This design was run with a modified .lib file in place of the original IHP SG13G2 PDK's. Gate delays, capacitances and power were changed (see the excerpt below), so these are not the results of the original IHP SG13G2. The PDK's .lef, .gds and wire RC files are unchanged.

## config.mk

```make
export PLATFORM = ihp-sg13g2
export DESIGN_NAME = rand_candidate_sampler
export DESIGN_NICKNAME = d
export VERILOG_FILES = /design/src/rtl/rsa_pkg.sv /design/src/rtl/rand_candidate_sampler.sv
export SDC_FILE = /design/constraint.sdc
export NUM_CORES = 2
export LEC_CHECK = 0
export ABC_AREA = 1
export BUFFER_PORTS_ARGS = -buffer_cell sg13g2_buf_2
export CAP_MARGIN = 20
export CORE_MARGIN = 18
export CORE_UTILIZATION = 50
export CTS_CLUSTER_DIAMETER = 40
export DETAILED_ROUTE_END_ITERATION = 8
export GPL_TIMING_DRIVEN = 1
export LIB_FILES = /design/modified/sg13g2_stdcell_typ_1p20V_25C.lib
export PLACE_DENSITY = 0.76
export SETUP_SLACK_MARGIN = 0.4
export SYNTH_ARGS = -nofsm -noshare
export SYNTH_HDL_FRONTEND = slang
export SYNTH_SLANG_ARGS = --single-unit
```

## constraint.sdc

```tcl
create_clock -name clk -period 20.2 [get_ports clk]
set_input_delay 4.04 -clock clk [delete_from_list [all_inputs] [get_ports clk]]
set_output_delay 4.04 -clock clk [all_outputs]
set_load 0.005 [all_outputs]
```

## src/rtl/rsa_pkg.sv

```systemverilog
// Shared RSA datapath definitions.
// Word size defaults and sampler FSM state encoding.
package rsa_pkg;

  localparam int RSA_WORD_WIDTH = 512;
  localparam int RSA_DECIMATE   = 512;

  typedef enum logic [1:0] {
    ST_IDLE = 2'd0,
    ST_WAIT = 2'd1,
    ST_HOLD = 2'd2
  } samp_state_t;

endpackage

```

## src/rtl/rand_candidate_sampler.sv

```systemverilog
// Samples a decimated LFSR word, health-checks it and
// conditions it into an RSA prime candidate.
module rand_candidate_sampler
  import rsa_pkg::*;
#(
  parameter int WORD_WIDTH = RSA_WORD_WIDTH,
  parameter int DECIMATE   = RSA_DECIMATE
) (
  input  logic                  clk,
  input  logic                  rst,
  input  logic [WORD_WIDTH-1:0] rand_in,
  input  logic                  start,
  input  logic                  cont,
  output logic [WORD_WIDTH-1:0] cand,
  output logic                  cand_valid,
  input  logic                  cand_ready,
  output logic                  busy,
  output logic                  fault,
  output logic [31:0]           sample_cnt
);

  localparam int CW = $clog2(DECIMATE + 1);
  localparam logic [CW-1:0] LOAD = CW'(DECIMATE);
  localparam logic [CW-1:0] ONE  = CW'(1);

  // Top two bits give full modulus length, bit 0 makes it odd.
  localparam logic [WORD_WIDTH-1:0] FORCE =
    {2'b11, {(WORD_WIDTH-3){1'b0}}, 1'b1};

  samp_state_t           state;
  logic [CW-1:0]         cnt;
  logic                  cont_q;
  logic [WORD_WIDTH-1:0] prev_raw;

  logic accept;
  logic cap;
  logic bad;
  logic hs;

  assign accept = (state == ST_IDLE) && start && !fault;
  assign cap    = (state == ST_WAIT) && (cnt == ONE);
  assign bad    = (rand_in == prev_raw) || (rand_in == '0);
  assign hs     = (state == ST_HOLD) && cand_valid && cand_ready;
  assign busy   = (state != ST_IDLE);

  // Sequencing: idle -> decimation wait -> hold until consumed.
  always_ff @(posedge clk or posedge rst) begin
    if (rst) begin
      state  <= ST_IDLE;
      cnt    <= '0;
      cont_q <= 1'b0;
    end else begin
      unique case (state)
        ST_IDLE: begin
          if (accept) begin
            cnt    <= LOAD;
            cont_q <= cont;
            state  <= ST_WAIT;
          end
        end
        ST_WAIT: begin
          if (cap) begin
            cnt   <= '0;
            state <= bad ? ST_IDLE : ST_HOLD;
          end else begin
            cnt <= cnt - ONE;
          end
        end
        ST_HOLD: begin
          if (hs) begin
            if (cont_q) begin
              cnt   <= LOAD;
              state <= ST_WAIT;
            end else begin
              state <= ST_IDLE;
            end
          end
        end
        default: state <= ST_IDLE;
      endcase
    end
  end

  // Capture path: health check, conditioning and sticky fault.
  always_ff @(posedge clk or posedge rst) begin
    if (rst) begin
      prev_raw   <= '0;
      cand       <= '0;
      cand_valid <= 1'b0;
      fault      <= 1'b0;
    end else begin
      if (cap) begin
        prev_raw <= rand_in;
        if (bad) begin
          fault <= 1'b1;
        end else begin
          cand       <= rand_in | FORCE;
          cand_valid <= 1'b1;
        end
      end else if (hs) begin
        cand_valid <= 1'b0;
      end
    end
  end

  // Completed handshakes, wrapping at 2^32.
  always_ff @(posedge clk or posedge rst) begin
    if (rst) begin
      sample_cnt <= '0;
    end else if (hs) begin
      sample_cnt <= sample_cnt + 32'd1;
    end
  end

endmodule

```

## ihp-sg13g2_excerpts/config.mk

```make
# From ihp-sg13g2/config.mk (excerpt)
# The design's config.mk overrides what is set with ?=.
export DONT_USE_CELLS += \
sg13g2_lgcp_1 \
sg13g2_sighold \
sg13g2_slgcp_1 \
sg13g2_dfrbp_2
export IO_PLACER_V ?= Metal2
export IO_PLACER_H ?= Metal3
export CORE_MARGIN ?= 17.5
export PLACE_DENSITY ?= 0.65
export MIN_ROUTING_LAYER    ?= Metal2
export MAX_ROUTING_LAYER    ?= Metal5
```

## ihp-sg13g2_excerpts/tech.lef

```lef
# From ihp-sg13g2/lef/sg13g2_tech.lef (excerpt)
LAYER Metal2
  TYPE ROUTING ;
  DIRECTION VERTICAL ;
  PITCH 0.48 ;
  WIDTH 0.20 ;
END Metal2
LAYER Metal3
  TYPE ROUTING ;
  DIRECTION HORIZONTAL ;
  PITCH 0.42 ;
  WIDTH 0.20 ;
END Metal3
LAYER Metal4
  TYPE ROUTING ;
  DIRECTION VERTICAL ;
  PITCH 0.48 ;
  WIDTH 0.20 ;
END Metal4
LAYER Metal5
  TYPE ROUTING ;
  DIRECTION HORIZONTAL ;
  PITCH 0.42 ;
  WIDTH 0.20 ;
END Metal5
# From ihp-sg13g2/lef/sg13g2_stdcell.lef (excerpt)
SITE CoreSite
  CLASS CORE ;
  SIZE 0.48 BY 3.78 ;
END CoreSite
```

## ihp-sg13g2_excerpts/setRC.tcl

```tcl
# From ihp-sg13g2/setRC.tcl (excerpt)
# kohm/um and pF/um, for estimates until the routed wires are extracted.
set_layer_rc -layer Metal2 -resistance 2.53519E-03 -capacitance 1.69121E-04
set_layer_rc -layer Metal3 -resistance 1.54329E-03 -capacitance 1.82832E-04
set_layer_rc -layer Metal4 -resistance 6.31424E-04 -capacitance 1.66454E-04
set_layer_rc -layer Metal5 -resistance 6.84051E-04 -capacitance 8.57431E-05
set_wire_rc -signal -resistance 2.07259E-03 -capacitance 1.73072E-04
set_wire_rc -clock -resistance 2.48603E-03 -capacitance 1.44812E-04
```

## ihp-sg13g2_excerpts/modified/cells.lib

```liberty
/* modified .lib: these are not the original PDK's values */
/* Excerpt of the modified library that the flow read. It holds, for a selection of cell families,
   the type with the most instances after synthesis. It also covers part of the worst setup path
   after layout. Some of that path's arcs have their delay table, with only the index points near
   the path's slews and loads. Further tables are examples, with their first few index points only.
   Other cells, attributes and tables are omitted. */
/* /design/modified/sg13g2_stdcell_typ_1p20V_25C.lib (modified) */
library (sg13g2_stdcell_typ_1p20V_25C) {
  delay_model : table_lookup;
  capacitive_load_unit (1,pf);
  leakage_power_unit : "1pW";
  time_unit : "1ns";
  voltage_unit : "1V";
  input_threshold_pct_fall : 50;
  input_threshold_pct_rise : 50;
  nom_voltage : 1.2;
  output_threshold_pct_fall : 50;
  output_threshold_pct_rise : 50;
  slew_lower_threshold_pct_fall : 20;
  slew_lower_threshold_pct_rise : 20;
  slew_upper_threshold_pct_fall : 80;
  slew_upper_threshold_pct_rise : 80;
  power_lut_template (POWER_7x7ds1) {
    variable_1 : input_transition_time;
    variable_2 : total_output_net_capacitance;
  }
  lu_table_template (TIMING_DELAY_7x7ds1) {
    variable_1 : input_net_transition;
    variable_2 : total_output_net_capacitance;
  }
  power_lut_template (passive_POWER_7x1ds1) {
    variable_1 : input_transition_time;
  }
  cell (sg13g2_a21oi_1) {
    area : 9.072;
    cell_leakage_power : 170.571;
    pin (Y) {
      direction : "output";
      function : "!((A1*A2)+B1)";
      timing () {
        related_pin : "A1";
        timing_sense : negative_unate;
        timing_type : combinational;
        cell_rise (TIMING_DELAY_7x7ds1) {
          index_1 ("0.0186, 0.0966");
          index_2 ("0.001, 0.0234");
          values ( \
            "0.0698962, 0.266267", \
            "0.108245, 0.314631" \
          );
        }
      }
    }
    pin (A1) {
      direction : "input";
      capacitance : 0.00220016;
    }
    pin (A2) {
      direction : "input";
      capacitance : 0.00222613;
    }
    pin (B1) {
      direction : "input";
      capacitance : 0.00210115;
    }
  }
  cell (sg13g2_and2_1) {
    area : 9.072;
    cell_leakage_power : 298.614;
    pin (X) {
      direction : "output";
      function : "(A*B)";
      timing () {
        related_pin : "A";
        timing_sense : positive_unate;
        timing_type : combinational;
        cell_rise (TIMING_DELAY_7x7ds1) {
          index_1 ("0.0186, 0.0966, 0.174");
          index_2 ("0.001, 0.0234, 0.039");
          values ( \
            "0.116021, 0.236394, 0.312874", \
            "0.172353, 0.294429, 0.370776", \
            "0.209319, 0.332841, 0.409584" \
          );
        }
      }
    }
    pin (A) {
      direction : "input";
      capacitance : 0.00183064;
    }
    pin (B) {
      direction : "input";
      capacitance : 0.00182601;
    }
  }
  cell (sg13g2_buf_2) {
    area : 9.072;
    cell_leakage_power : 234.193;
    pin (X) {
      direction : "output";
      function : "A";
      timing () {
        related_pin : "A";
        timing_sense : positive_unate;
        timing_type : combinational;
        cell_rise (TIMING_DELAY_7x7ds1) {
          index_1 ("0.0186, 0.0966, 0.174");
          index_2 ("0.001, 0.0468");
          values ( \
            "0.0599931, 0.135036", \
            "0.100054, 0.176254", \
            "0.125974, 0.203759" \
          );
        }
      }
    }
    pin (A) {
      direction : "input";
      capacitance : 0.00275022;
    }
  }
  cell (sg13g2_dfrbpq_1) {
    area : 48.9888;
    cell_leakage_power : 765.774;
    pin (Q) {
      direction : "output";
      function : "IQ";
      timing () {
        related_pin : "CLK";
        timing_sense : non_unate;
        timing_type : rising_edge;
        cell_rise (TIMING_DELAY_7x7ds1) {
          index_1 ("0.0186, 0.0966");
          index_2 ("0.001, 0.0234, 0.039");
          values ( \
            "0.242284, 0.343412, 0.410552", \
            "0.300519, 0.402538, 0.469858" \
          );
        }
      }
    }
    pin (CLK) {
      direction : "input";
      capacitance : 0.00210496;
      internal_power () {
        rise_power (passive_POWER_7x1ds1) {
          index_1 ("0.0186, 0.0966");
          values ( \
            "0.00983165, 0.00948784" \
          );
        }
      }
    }
    pin (D) {
      direction : "input";
      capacitance : 0.00107891;
    }
    pin (RESET_B) {
      direction : "input";
      capacitance : 0.00386586;
    }
    ff (IQ,IQN) {
      clear : "RESET_B'";
      clocked_on : "CLK";
      next_state : "D";
    }
  }
  cell (sg13g2_inv_1) {
    area : 5.4432;
    cell_leakage_power : 140.497;
    pin (Y) {
      direction : "output";
      function : "!(A)";
      timing () {
        related_pin : "A";
        timing_sense : negative_unate;
        timing_type : combinational;
        cell_rise (TIMING_DELAY_7x7ds1) {
          index_1 ("0.0186, 0.0966, 0.174");
          index_2 ("0.001, 0.0234");
          values ( \
            "0.0213873, 0.0882928", \
            "0.0414267, 0.132474", \
            "0.0514377, 0.167471" \
          );
        }
      }
    }
    pin (A) {
      direction : "input";
      capacitance : 0.00229396;
    }
  }
  cell (sg13g2_mux2_1) {
    area : 18.144;
    cell_leakage_power : 335.021;
    pin (X) {
      direction : "output";
      function : "(!S*A0)+(S*A1)";
      timing () {
        related_pin : "A0";
        timing_sense : positive_unate;
        timing_type : combinational;
        cell_rise (TIMING_DELAY_7x7ds1) {
          index_1 ("0.0186, 0.0966");
          index_2 ("0.001, 0.0234");
          values ( \
            "0.141528, 0.268037", \
            "0.205147, 0.332252" \
          );
        }
      }
    }
    pin (A0) {
      direction : "input";
      capacitance : 0.00261372;
    }
    pin (A1) {
      direction : "input";
      capacitance : 0.00271153;
    }
    pin (S) {
      direction : "input";
      capacitance : 0.00474729;
    }
  }
  cell (sg13g2_nand2_1) {
    area : 7.2576;
    cell_leakage_power : 108.057;
    pin (Y) {
      direction : "output";
      function : "!(A*B)";
      timing () {
        related_pin : "B";
        timing_sense : negative_unate;
        timing_type : combinational;
        cell_fall (TIMING_DELAY_7x7ds1) {
          index_1 ("0.0186, 0.0966, 0.174, 0.3294, 0.6408");
          index_2 ("0.001, 0.0234");
          values ( \
            "0.0392682, 0.143556", \
            "0.0668577, 0.184867", \
            "0.0828477, 0.219922", \
            "0.103413, 0.277296", \
            "0.130732, 0.36657" \
          );
        }
      }
      internal_power () {
        related_pin : "B";
        rise_power (POWER_7x7ds1) {
          index_1 ("0.0186, 0.0966");
          index_2 ("0.001, 0.0234");
          values ( \
            "0.0012468, 0.0013411", \
            "0.00114929, 0.00125409" \
          );
        }
      }
    }
    pin (A) {
      direction : "input";
      capacitance : 0.00253962;
    }
    pin (B) {
      direction : "input";
      capacitance : 0.00262075;
    }
  }
  cell (sg13g2_nor2_1) {
    area : 7.2576;
    cell_leakage_power : 134.336;
    pin (Y) {
      direction : "output";
      function : "!(A+B)";
      timing () {
        related_pin : "A";
        timing_sense : negative_unate;
        timing_type : combinational;
        cell_rise (TIMING_DELAY_7x7ds1) {
          index_1 ("0.0966, 0.174, 0.3294");
          index_2 ("0.001, 0.0234");
          values ( \
            "0.103009, 0.320343", \
            "0.123195, 0.362978", \
            "0.147902, 0.437973" \
          );
        }
      }
    }
    pin (A) {
      direction : "input";
      capacitance : 0.00334475;
    }
    pin (B) {
      direction : "input";
      capacitance : 0.00321097;
    }
  }
  cell (sg13g2_o21ai_1) {
    area : 9.072;
    cell_leakage_power : 252.014;
    pin (Y) {
      direction : "output";
      function : "!((A1+A2)*B1)";
      timing () {
        related_pin : "A1";
        timing_sense : negative_unate;
        timing_type : combinational;
        cell_rise (TIMING_DELAY_7x7ds1) {
          index_1 ("0.0186, 0.0966, 0.174");
          index_2 ("0.001, 0.0234");
          values ( \
            "0.121652, 0.407001", \
            "0.173534, 0.465978", \
            "0.207269, 0.516452" \
          );
        }
      }
    }
    pin (A1) {
      direction : "input";
      capacitance : 0.0032704;
    }
    pin (A2) {
      direction : "input";
      capacitance : 0.00324038;
    }
    pin (B1) {
      direction : "input";
      capacitance : 0.00311334;
    }
  }
  cell (sg13g2_or2_1) {
    area : 9.072;
    cell_leakage_power : 120.64;
    pin (X) {
      direction : "output";
      function : "(A+B)";
      timing () {
        related_pin : "A";
        timing_sense : positive_unate;
        timing_type : combinational;
        cell_rise (TIMING_DELAY_7x7ds1) {
          index_1 ("0.0186, 0.0966");
          index_2 ("0.001, 0.0234");
          values ( \
            "0.0682037, 0.148033", \
            "0.113172, 0.193634" \
          );
        }
      }
    }
    pin (A) {
      direction : "input";
      capacitance : 0.00199969;
    }
    pin (B) {
      direction : "input";
      capacitance : 0.00186067;
    }
  }
  cell (sg13g2_xnor2_1) {
    area : 14.5152;
    cell_leakage_power : 313.575;
    pin (Y) {
      direction : "output";
      function : "!(A^B)";
      timing () {
        related_pin : "A";
        timing_sense : non_unate;
        timing_type : combinational;
        cell_rise (TIMING_DELAY_7x7ds1) {
          index_1 ("0.0186, 0.0966");
          index_2 ("0.0234, 0.039, 0.0648");
          values ( \
            "0.233019, 0.345434, 0.53139", \
            "0.273229, 0.386099, 0.572171" \
          );
        }
      }
      internal_power () {
        related_pin : "B";
        rise_power (POWER_7x7ds1) {
          index_1 ("0.0186, 0.0966, 0.174");
          index_2 ("0.001, 0.0234, 0.039");
          values ( \
            "0.00556826, 0.00554512, 0.00541879", \
            "0.00533223, 0.00544258, 0.00541577", \
            "0.00533613, 0.00545234, 0.00541385" \
          );
        }
      }
    }
    pin (A) {
      direction : "input";
      capacitance : 0.00528448;
    }
    pin (B) {
      direction : "input";
      capacitance : 0.00478301;
    }
  }
}
```

Results with the modified .lib:
# Word level (Yosys, flattened, before mapping)

Cells that the tools add are included.
W data, S select, Z words.

Register bits: 1070
Latch bits: 0
Memory bits (writable): 0
Memory bits (read-only): 0
Output and inout bits: 547
Word-level logic and storage cells: 52
Memories kept: 0

$add $sub $neg: 2
Multiply operators: 0
Div/mod/pow operators: 0
Order comparisons: 0
Eq/ne operators: 9
Shift operators: 0
Mux-type cells: 14
Bitwise operators: 1
Reductions and logical operators: 18

Operator list:

| cell                    | count |
|---|---|
| $eq A512 B512 Y1        | 1 |
| $logic_not A512 Y1      | 1 |
| $mux W10                | 4 |
| $add A32 B1 Y32 const B | 1 |
| $pmux W10 S3            | 1 |
| $eq A10 B1 Y1 const B   | 1 |
| $ne A2 B2 Y1 const B    | 5 |
| $sub A10 B1 Y10 const B | 1 |
| $mux W2                 | 4 |
| $reduce_and A2 Y1       | 4 |
| $pmux W2 S3             | 1 |
| $logic_and A1 B1 Y1     | 5 |
| $mux W1                 | 4 |
| $reduce_and A4 Y1       | 1 |
| $reduce_bool A2 Y1      | 2 |
| $reduce_and A3 Y1       | 1 |
| $reduce_bool A3 Y1      | 1 |
| $eq A2 B1 Y1 const B    | 1 |
| $eq A2 B2 Y1 const B    | 1 |
| $logic_not A2 Y1        | 1 |
| $logic_not A1 Y1        | 1 |
| $logic_or A1 B1 Y1      | 1 |
| $not A1 Y1              | 1 |

# Longest topological paths before layout

Depth in word-level cells: 5
Gate-level depth with buffers: 23
Mapped depth without buffers: 20

# Worst setup path after synthesis

OpenSTA, ideal clock, no wires.

Path type: input port to flip-flop
Start: in rand_in[418]
End: reg cand[11]
Data arrival time: 5.543 ns
Data required time: 20.012 ns
Path slack: 14.469 ns
Stages on the path: 19
Cells stage by stage: buf_8 -> xnor2_1 -> nand2_1 -> nor2_1 -> nand2_1 -> nor2_2 -> nand2_2 -> nor2_2 -> nand2_1 -> nor2_2 -> nand2_2 -> buf_4 -> nand3_1 -> buf_4 -> buf_16 -> buf_16 -> buf_16 -> nand2_2 -> nand2_2

Longest elaborated chain between the ends: 4
Elaborated cells on any way between the ends: 5

Ends and longest elaborated chain:

| item                                                          | RTL line                     | RTL |
|---|---|---|
| start: declaration                                            | rand_candidate_sampler.sv:11 | `input logic [WORD_WIDTH-1:0] rand_in,` |
| $eq A512 B512 Y1 / $logic_not A512 Y1 (equally long branches) | rand_candidate_sampler.sv:42 | `assign bad = (rand_in == prev_raw) \|\| (rand_in == '0);` |
| $logic_or A1 B1 Y1 *                                          | rand_candidate_sampler.sv:42 |  |
| $not A1 Y1 (no source line) *                                 | -                            |  |
| $reduce_and A2 Y1 (no source line) *                          | -                            |  |
| end signal: assignment                                        | rand_candidate_sampler.sv:97 | `cand <= rand_in \| FORCE;` |
| end: declaration                                              | rand_candidate_sampler.sv:14 | `output logic [WORD_WIDTH-1:0] cand,` |

Every way passes the cells marked *; elsewhere a longest branch is shown, timed or not.
A chain may end at the register's enable or synchronous reset.

# Worst setup path after layout

Start: in rand_in[327]
End: reg cand[61]

The elaborated chain is that of the path after synthesis.

# Cells and area after synthesis, for the excerpt's cell types

Cells by type:

| library cell                  | count | area (um^2) |
|---|---|---|
| nand2_1                       | 1170  | 8491.4 |
| dfrbpq_1                      | 1069  | 52369.0 |
| inv_1                         | 517   | 2814.1 |
| o21ai_1                       | 464   | 4209.4 |
| xnor2_1                       | 455   | 6604.4 |
| nor2_1                        | 221   | 1603.9 |
| buf_2                         | 111   | 1007.0 |
| mux2_1                        | 54    | 979.8 |
| a21oi_1                       | 7     | 63.5 |
| and2_1                        | 3     | 27.2 |
| or2_1                         | 1     | 9.1 |
| types not in the excerpt (21) | 2017  | 24405.5 |
| total                         | 6089  | 102584.4 |

# Worst setup path after layout, arc by arc

Loads are pin plus wire capacitance. Wire resistance can move a delay away from a plain table lookup.

Path type: input port to flip-flop
Input arrival: 4.0400 ns

Arc by arc:

| library cell | pins   | transitions  | wire delay to the input (ns) | input transition (ns) | load (pF) | arc delay (ns) | output arrival (ns) |
|---|---|---|---|---|---|---|---|
| buf_2        | A -> X | rise -> rise | 0.0001                       | 0.0001                | 0.0298    | 0.0971         | 4.1372 |
| xnor2_1      | A -> Y | rise -> rise | 0.0011                       | 0.0745                | 0.0548    | 0.4865         | 4.6248 |
| nand2_1      | B -> Y | rise -> fall | 0.0038                       | 0.5847                | 0.0200    | 0.3157         | 4.9443 |
| nor2_1       | A -> Y | fall -> rise | 0.0007                       | 0.2421                | 0.0068    | 0.2022         | 5.1471 |
| nand2_1      | A -> Y | rise -> fall | 0.0001                       | 0.1500                | 0.0146    | 0.1562         | 5.3035 |
| nor2_1       | A -> Y | fall -> rise | 0.0003                       | 0.1277                | 0.0146    | 0.2479         | 5.5516 |
| nand2_2      | A -> Y | rise -> fall | 0.0003                       | 0.2279                | 0.0132    | 0.1212         | 5.6731 |
| nor2_2       | A -> Y | fall -> rise | 0.0002                       | 0.0906                | 0.0128    | 0.1567         | 5.8301 |
| nand2_1      | B -> Y | rise -> fall | 0.0002                       | 0.1181                | 0.0093    | 0.1167         | 5.9470 |
| nor2_2       | A -> Y | fall -> rise | 0.0001                       | 0.0805                | 0.0062    | 0.1172         | 6.0642 |
| nand2_2      | A -> Y | rise -> fall | 0.0000                       | 0.0850                | 0.0435    | 0.1734         | 6.2376 |
| nand3_1      | A -> Y | fall -> rise | 0.0008                       | 0.1640                | 0.0447    | 0.2546         | 6.4930 |
| buf_1        | A -> X | rise -> rise | 0.0010                       | 0.3478                | 0.0520    | 0.3036         | 6.7976 |
| buf_1        | A -> X | rise -> rise | 0.0014                       | 0.2322                | 0.0629    | 0.3111         | 7.1101 |
| buf_1        | A -> X | rise -> rise | 0.0039                       | 0.2789                | 0.0421    | 0.2611         | 7.3751 |
| buf_1        | A -> X | rise -> rise | 0.0001                       | 0.1899                | 0.0338    | 0.2172         | 7.5924 |
| buf_1        | A -> X | rise -> rise | 0.0003                       | 0.1541                | 0.0487    | 0.2521         | 7.8449 |
| buf_1        | A -> X | rise -> rise | 0.0006                       | 0.2175                | 0.0521    | 0.2775         | 8.1230 |
| nand2_2      | A -> Y | rise -> fall | 0.0007                       | 0.2324                | 0.0087    | 0.1047         | 8.2285 |
| nand2_2      | A -> Y | fall -> rise | 0.0001                       | 0.0777                | 0.0032    | 0.0431         | 8.2717 |

Data arrival time: 8.2717 ns
Data required time: 20.4833 ns
Path slack: 12.2116 ns

Results with the modified .lib:
==> results.md <==
* Total routed wirelength at 314000 µm
* Max Slew Vio Count at 0
* Vias at 50600
* IO Port Bufs at 1063
* Setup bufs post-CTS at 0
* DIE WIDTH at 489 µm
* Final ANT Viol Nets at 0
* LEAKAGE at 7100 nW
* Setup-failing EPs final at 0
* Placed Area at 110000 µm²
* Tapcell count at 0
* Worst-path cell chain: buf_2 -> xnor2_1 -> nand2_1 -> nor2_1 -> nand2_1 -> nor2_1 -> nand2_2 -> nor2_2 -> nand2_1 -> nor2_2 -> nand2_2 -> nand3_1 -> buf_1 -> buf_1 -> buf_1 -> buf_1 -> buf_1 -> buf_1 -> nand2_2 -> nand2_2
* Remaining DRCs at 0
* Via density at about 6.4
* DP HPWL at 265000 µm
* Nets at around 8000
* CTS clk-pin slew, worst paths at 0.02 ns
* Wirelength per Cell at 39.8 µm
* Power Density at 40.1 nW/µm²
* Total track usage at between 10% and 20%
* Syn Std Cell Area at between 100000 and 150000 µm²
* Antenna diodes at 0
* CP most frequent cell: buf_1
* Chip height at a little under 500 µm
* Clock Root Buffer: buf_16
* Slew of the pin with the lowest slew margin at 0.812 ns
* Status: finished, violations left
* Syn_nets at about 6600
* Synth Register Bits at 1069
* CTS buffer count at about 260
* Vias in the first global route at just under 50000
* Violated checks: fanout limit
* Total congestion overflow at 0
* Area Overhead vs Synth at 21.3%
* Tmin final at 7.99 ns
* DIE AREA at 239000 µm²
* Clk sinks at 1069
* Slowest CP cell: xnor2_1
* RSZ-0062 raised after global routing: false
* H-tree levels at 5
* Final Cell Area at 124000 µm²
* CTS tree: built
* Largest net degree at the start of global routing at 17
* Syn Inst Count at a little over 6000
* Max-fanout violation count at 1
* Syn avg cell area at 16.8 µm²
* Required time worst endpoint at 20.48 ns
* 1st-iter DRT viols at 4279
* Hold Vio Cnt, Final at 0
* Worst skew pair latency at 0.48 ns
* Setup TNS at 0 ns
* Worst rel slew slack at 67.6%
* Crit path DAT at 8.27 ns
* FP Rows at 119
* MaxCap Viol Count at 0
* Router iterations before antenna repair at 5
* Max Freq at roughly 0.13 GHz
* Peak supply drop at 5.92 mV
* Core Box Area at between 200000 and 250000 µm²
* Warnings from Yosys at 1
* Delay of the slowest cell on the worst path at 0.49 ns
* IO Pins at 1064
* Peak fanout along the critical path at 8
* CP startpoint kind: input port
* Netlist cell types at 32
* Final Wtd Congestion at 0.606
* Post-CTS sizing at 0
* CTS Buffer Depth at 4
* CP Class: in2reg
* Worst min path class: reg2reg
* Initial antenna violation count at 2
* Clk_skew at 0.0175 ns
* Period utilization at 39.5%
* Critical path capture point type: flop
* Post-synthesis sequential area ratio at 51.0%
* CTS hold repair buffers at 0
* First-pass GRT wire length at between 400000 and 500000 µm
* Ratio of cells with drive above 1 in the final layout at 31.2%
* Initial Utilization at roughly half
-- layout make-up --
cell class | count | area, µm²
Sequential cell | 1069 | 52400
Timing Repair Buffer | 1729 | 14500
Inverter | 592 | 3400
Fill cell | 10200 | 79200
Clock buffer | 296 | 12900
Multi-Input combinational cell | 4055 | 40200
Clock inverter | 142 | 1080
-- flip-flops by register name, summed over array words and instances, names as in the netlist --
name and cells:
prev_raw 512, cnt 10, sample_cnt 32, cand_valid 1, cont_q 1, cand 510
fault 1, state 2
-- worst paths after layout --
check                      cells after the start     startpoint  slack (ns)        end
max                                           20   rand_in[327]       12.21   cand[61]
min                                            2       cand[22]        0.41   cand[22]
max reg2reg                                   19  prev_raw[327]       15.58   cand[61]
min reg2reg                                    2       cand[22]        0.41   cand[22]
max in group asynchronous                     12            rst       13.71  cand[227]
min in group asynchronous                      3            rst        4.10  cand[468]
-- per-stage QoR --
step	hold slack, ns	instances	power, mW	util, %	setup WS, ns
after floorplan	0.394	6089	2.63	-	0.447
after global placement	0.402	7445	2.64	54.2	11.98
after detailed placement	0.403	7445	2.65	54.2	11.94
after CTS	0.415	7883	4.97	61.1	12.43
after global routing	0.431	7883	5.07	61.1	12.08
final	0.414	7883	4.99	61.1	12.21
-- cell families after synthesis --
kind of cell | share of synthesized area (%)
buffers and inverters | 9.78
AO/OA/AOI/OAI | 4.18
multiplexers | 0.955
flip-flops | 51.0
XOR/XNOR | 6.59
AND/OR/NAND/NOR | 27.4
-- cell usage in the layout, fill, tap and decap left out --
cell type	instances
a21o_1	1
a21oi_1	7
and2_1	3
and4_1	1
buf_1	666
buf_16	273
buf_2	1063
buf_8	23
dfrbpq_1	1069
inv_1	551
inv_2	144
inv_4	38
inv_8	1
mux2_1	54
nand2_1	1170
nand2_2	882
nand2b_1	58
nand2b_2	4
nand3_1	30
nand4_1	631
nor2_1	221
nor2_2	24
nor2b_1	3
nor2b_2	3
nor3_1	18
nor3_2	6
nor4_1	8
o21ai_1	464
or2_1	1
xnor2_1	455
xor2_1	11
-- worst max-delay path: cells and delay by family --
kind	cells	cell delay, ns
XOR/XNOR	1	0.49
AND/OR/NAND/NOR	12	2.01
buffers and inverters	7	1.72
-- synthesized netlist by cell type, drive strengths merged --
cell / instances / area, µm²
xor2: 11 / 160
and2: 3 / 27.2
mux2: 54 / 980
nor2: 245 / 1870
inv: 592 / 3400
dfrbpq: 1069 / 52400
and4: 1 / 14.5
nor4: 8 / 87.1
buf: 373 / 6640
nor2b: 6 / 65.3
a21oi: 7 / 63.5
nor3: 24 / 261
o21ai: 464 / 4210
nand2: 2052 / 18100
xnor2: 455 / 6600
nand2b: 62 / 584
nand3: 30 / 272
or2: 1 / 9.07
a21o: 1 / 12.7
nand4: 631 / 6870
-- layer usage --
| layer | wire length, µm | vias to the layer above | global-route usage, % |
|---|---|---|---|
| Metal4 | 21200 | 79 | 1.39 |
| Metal2 | 147000 | 24400 | 37.6 |
| Metal3 | 144000 | 2203 | 26.8 |
| Metal1 | - | 23900 | - |
| Metal5 | 1670 | - | 0.187 |
-- power by group --
group / switching, mW / total [mW] / internal (mW)
clock: 0.823 / 2.35 / 1.52
sequential: 0.00227 / 2.44 / 2.43
combinational: 0.153 / 0.199 / 0.0456
total: 0.978 / 4.99 / 4.00
No activity file was read; power rests on OpenSTA's default activity.
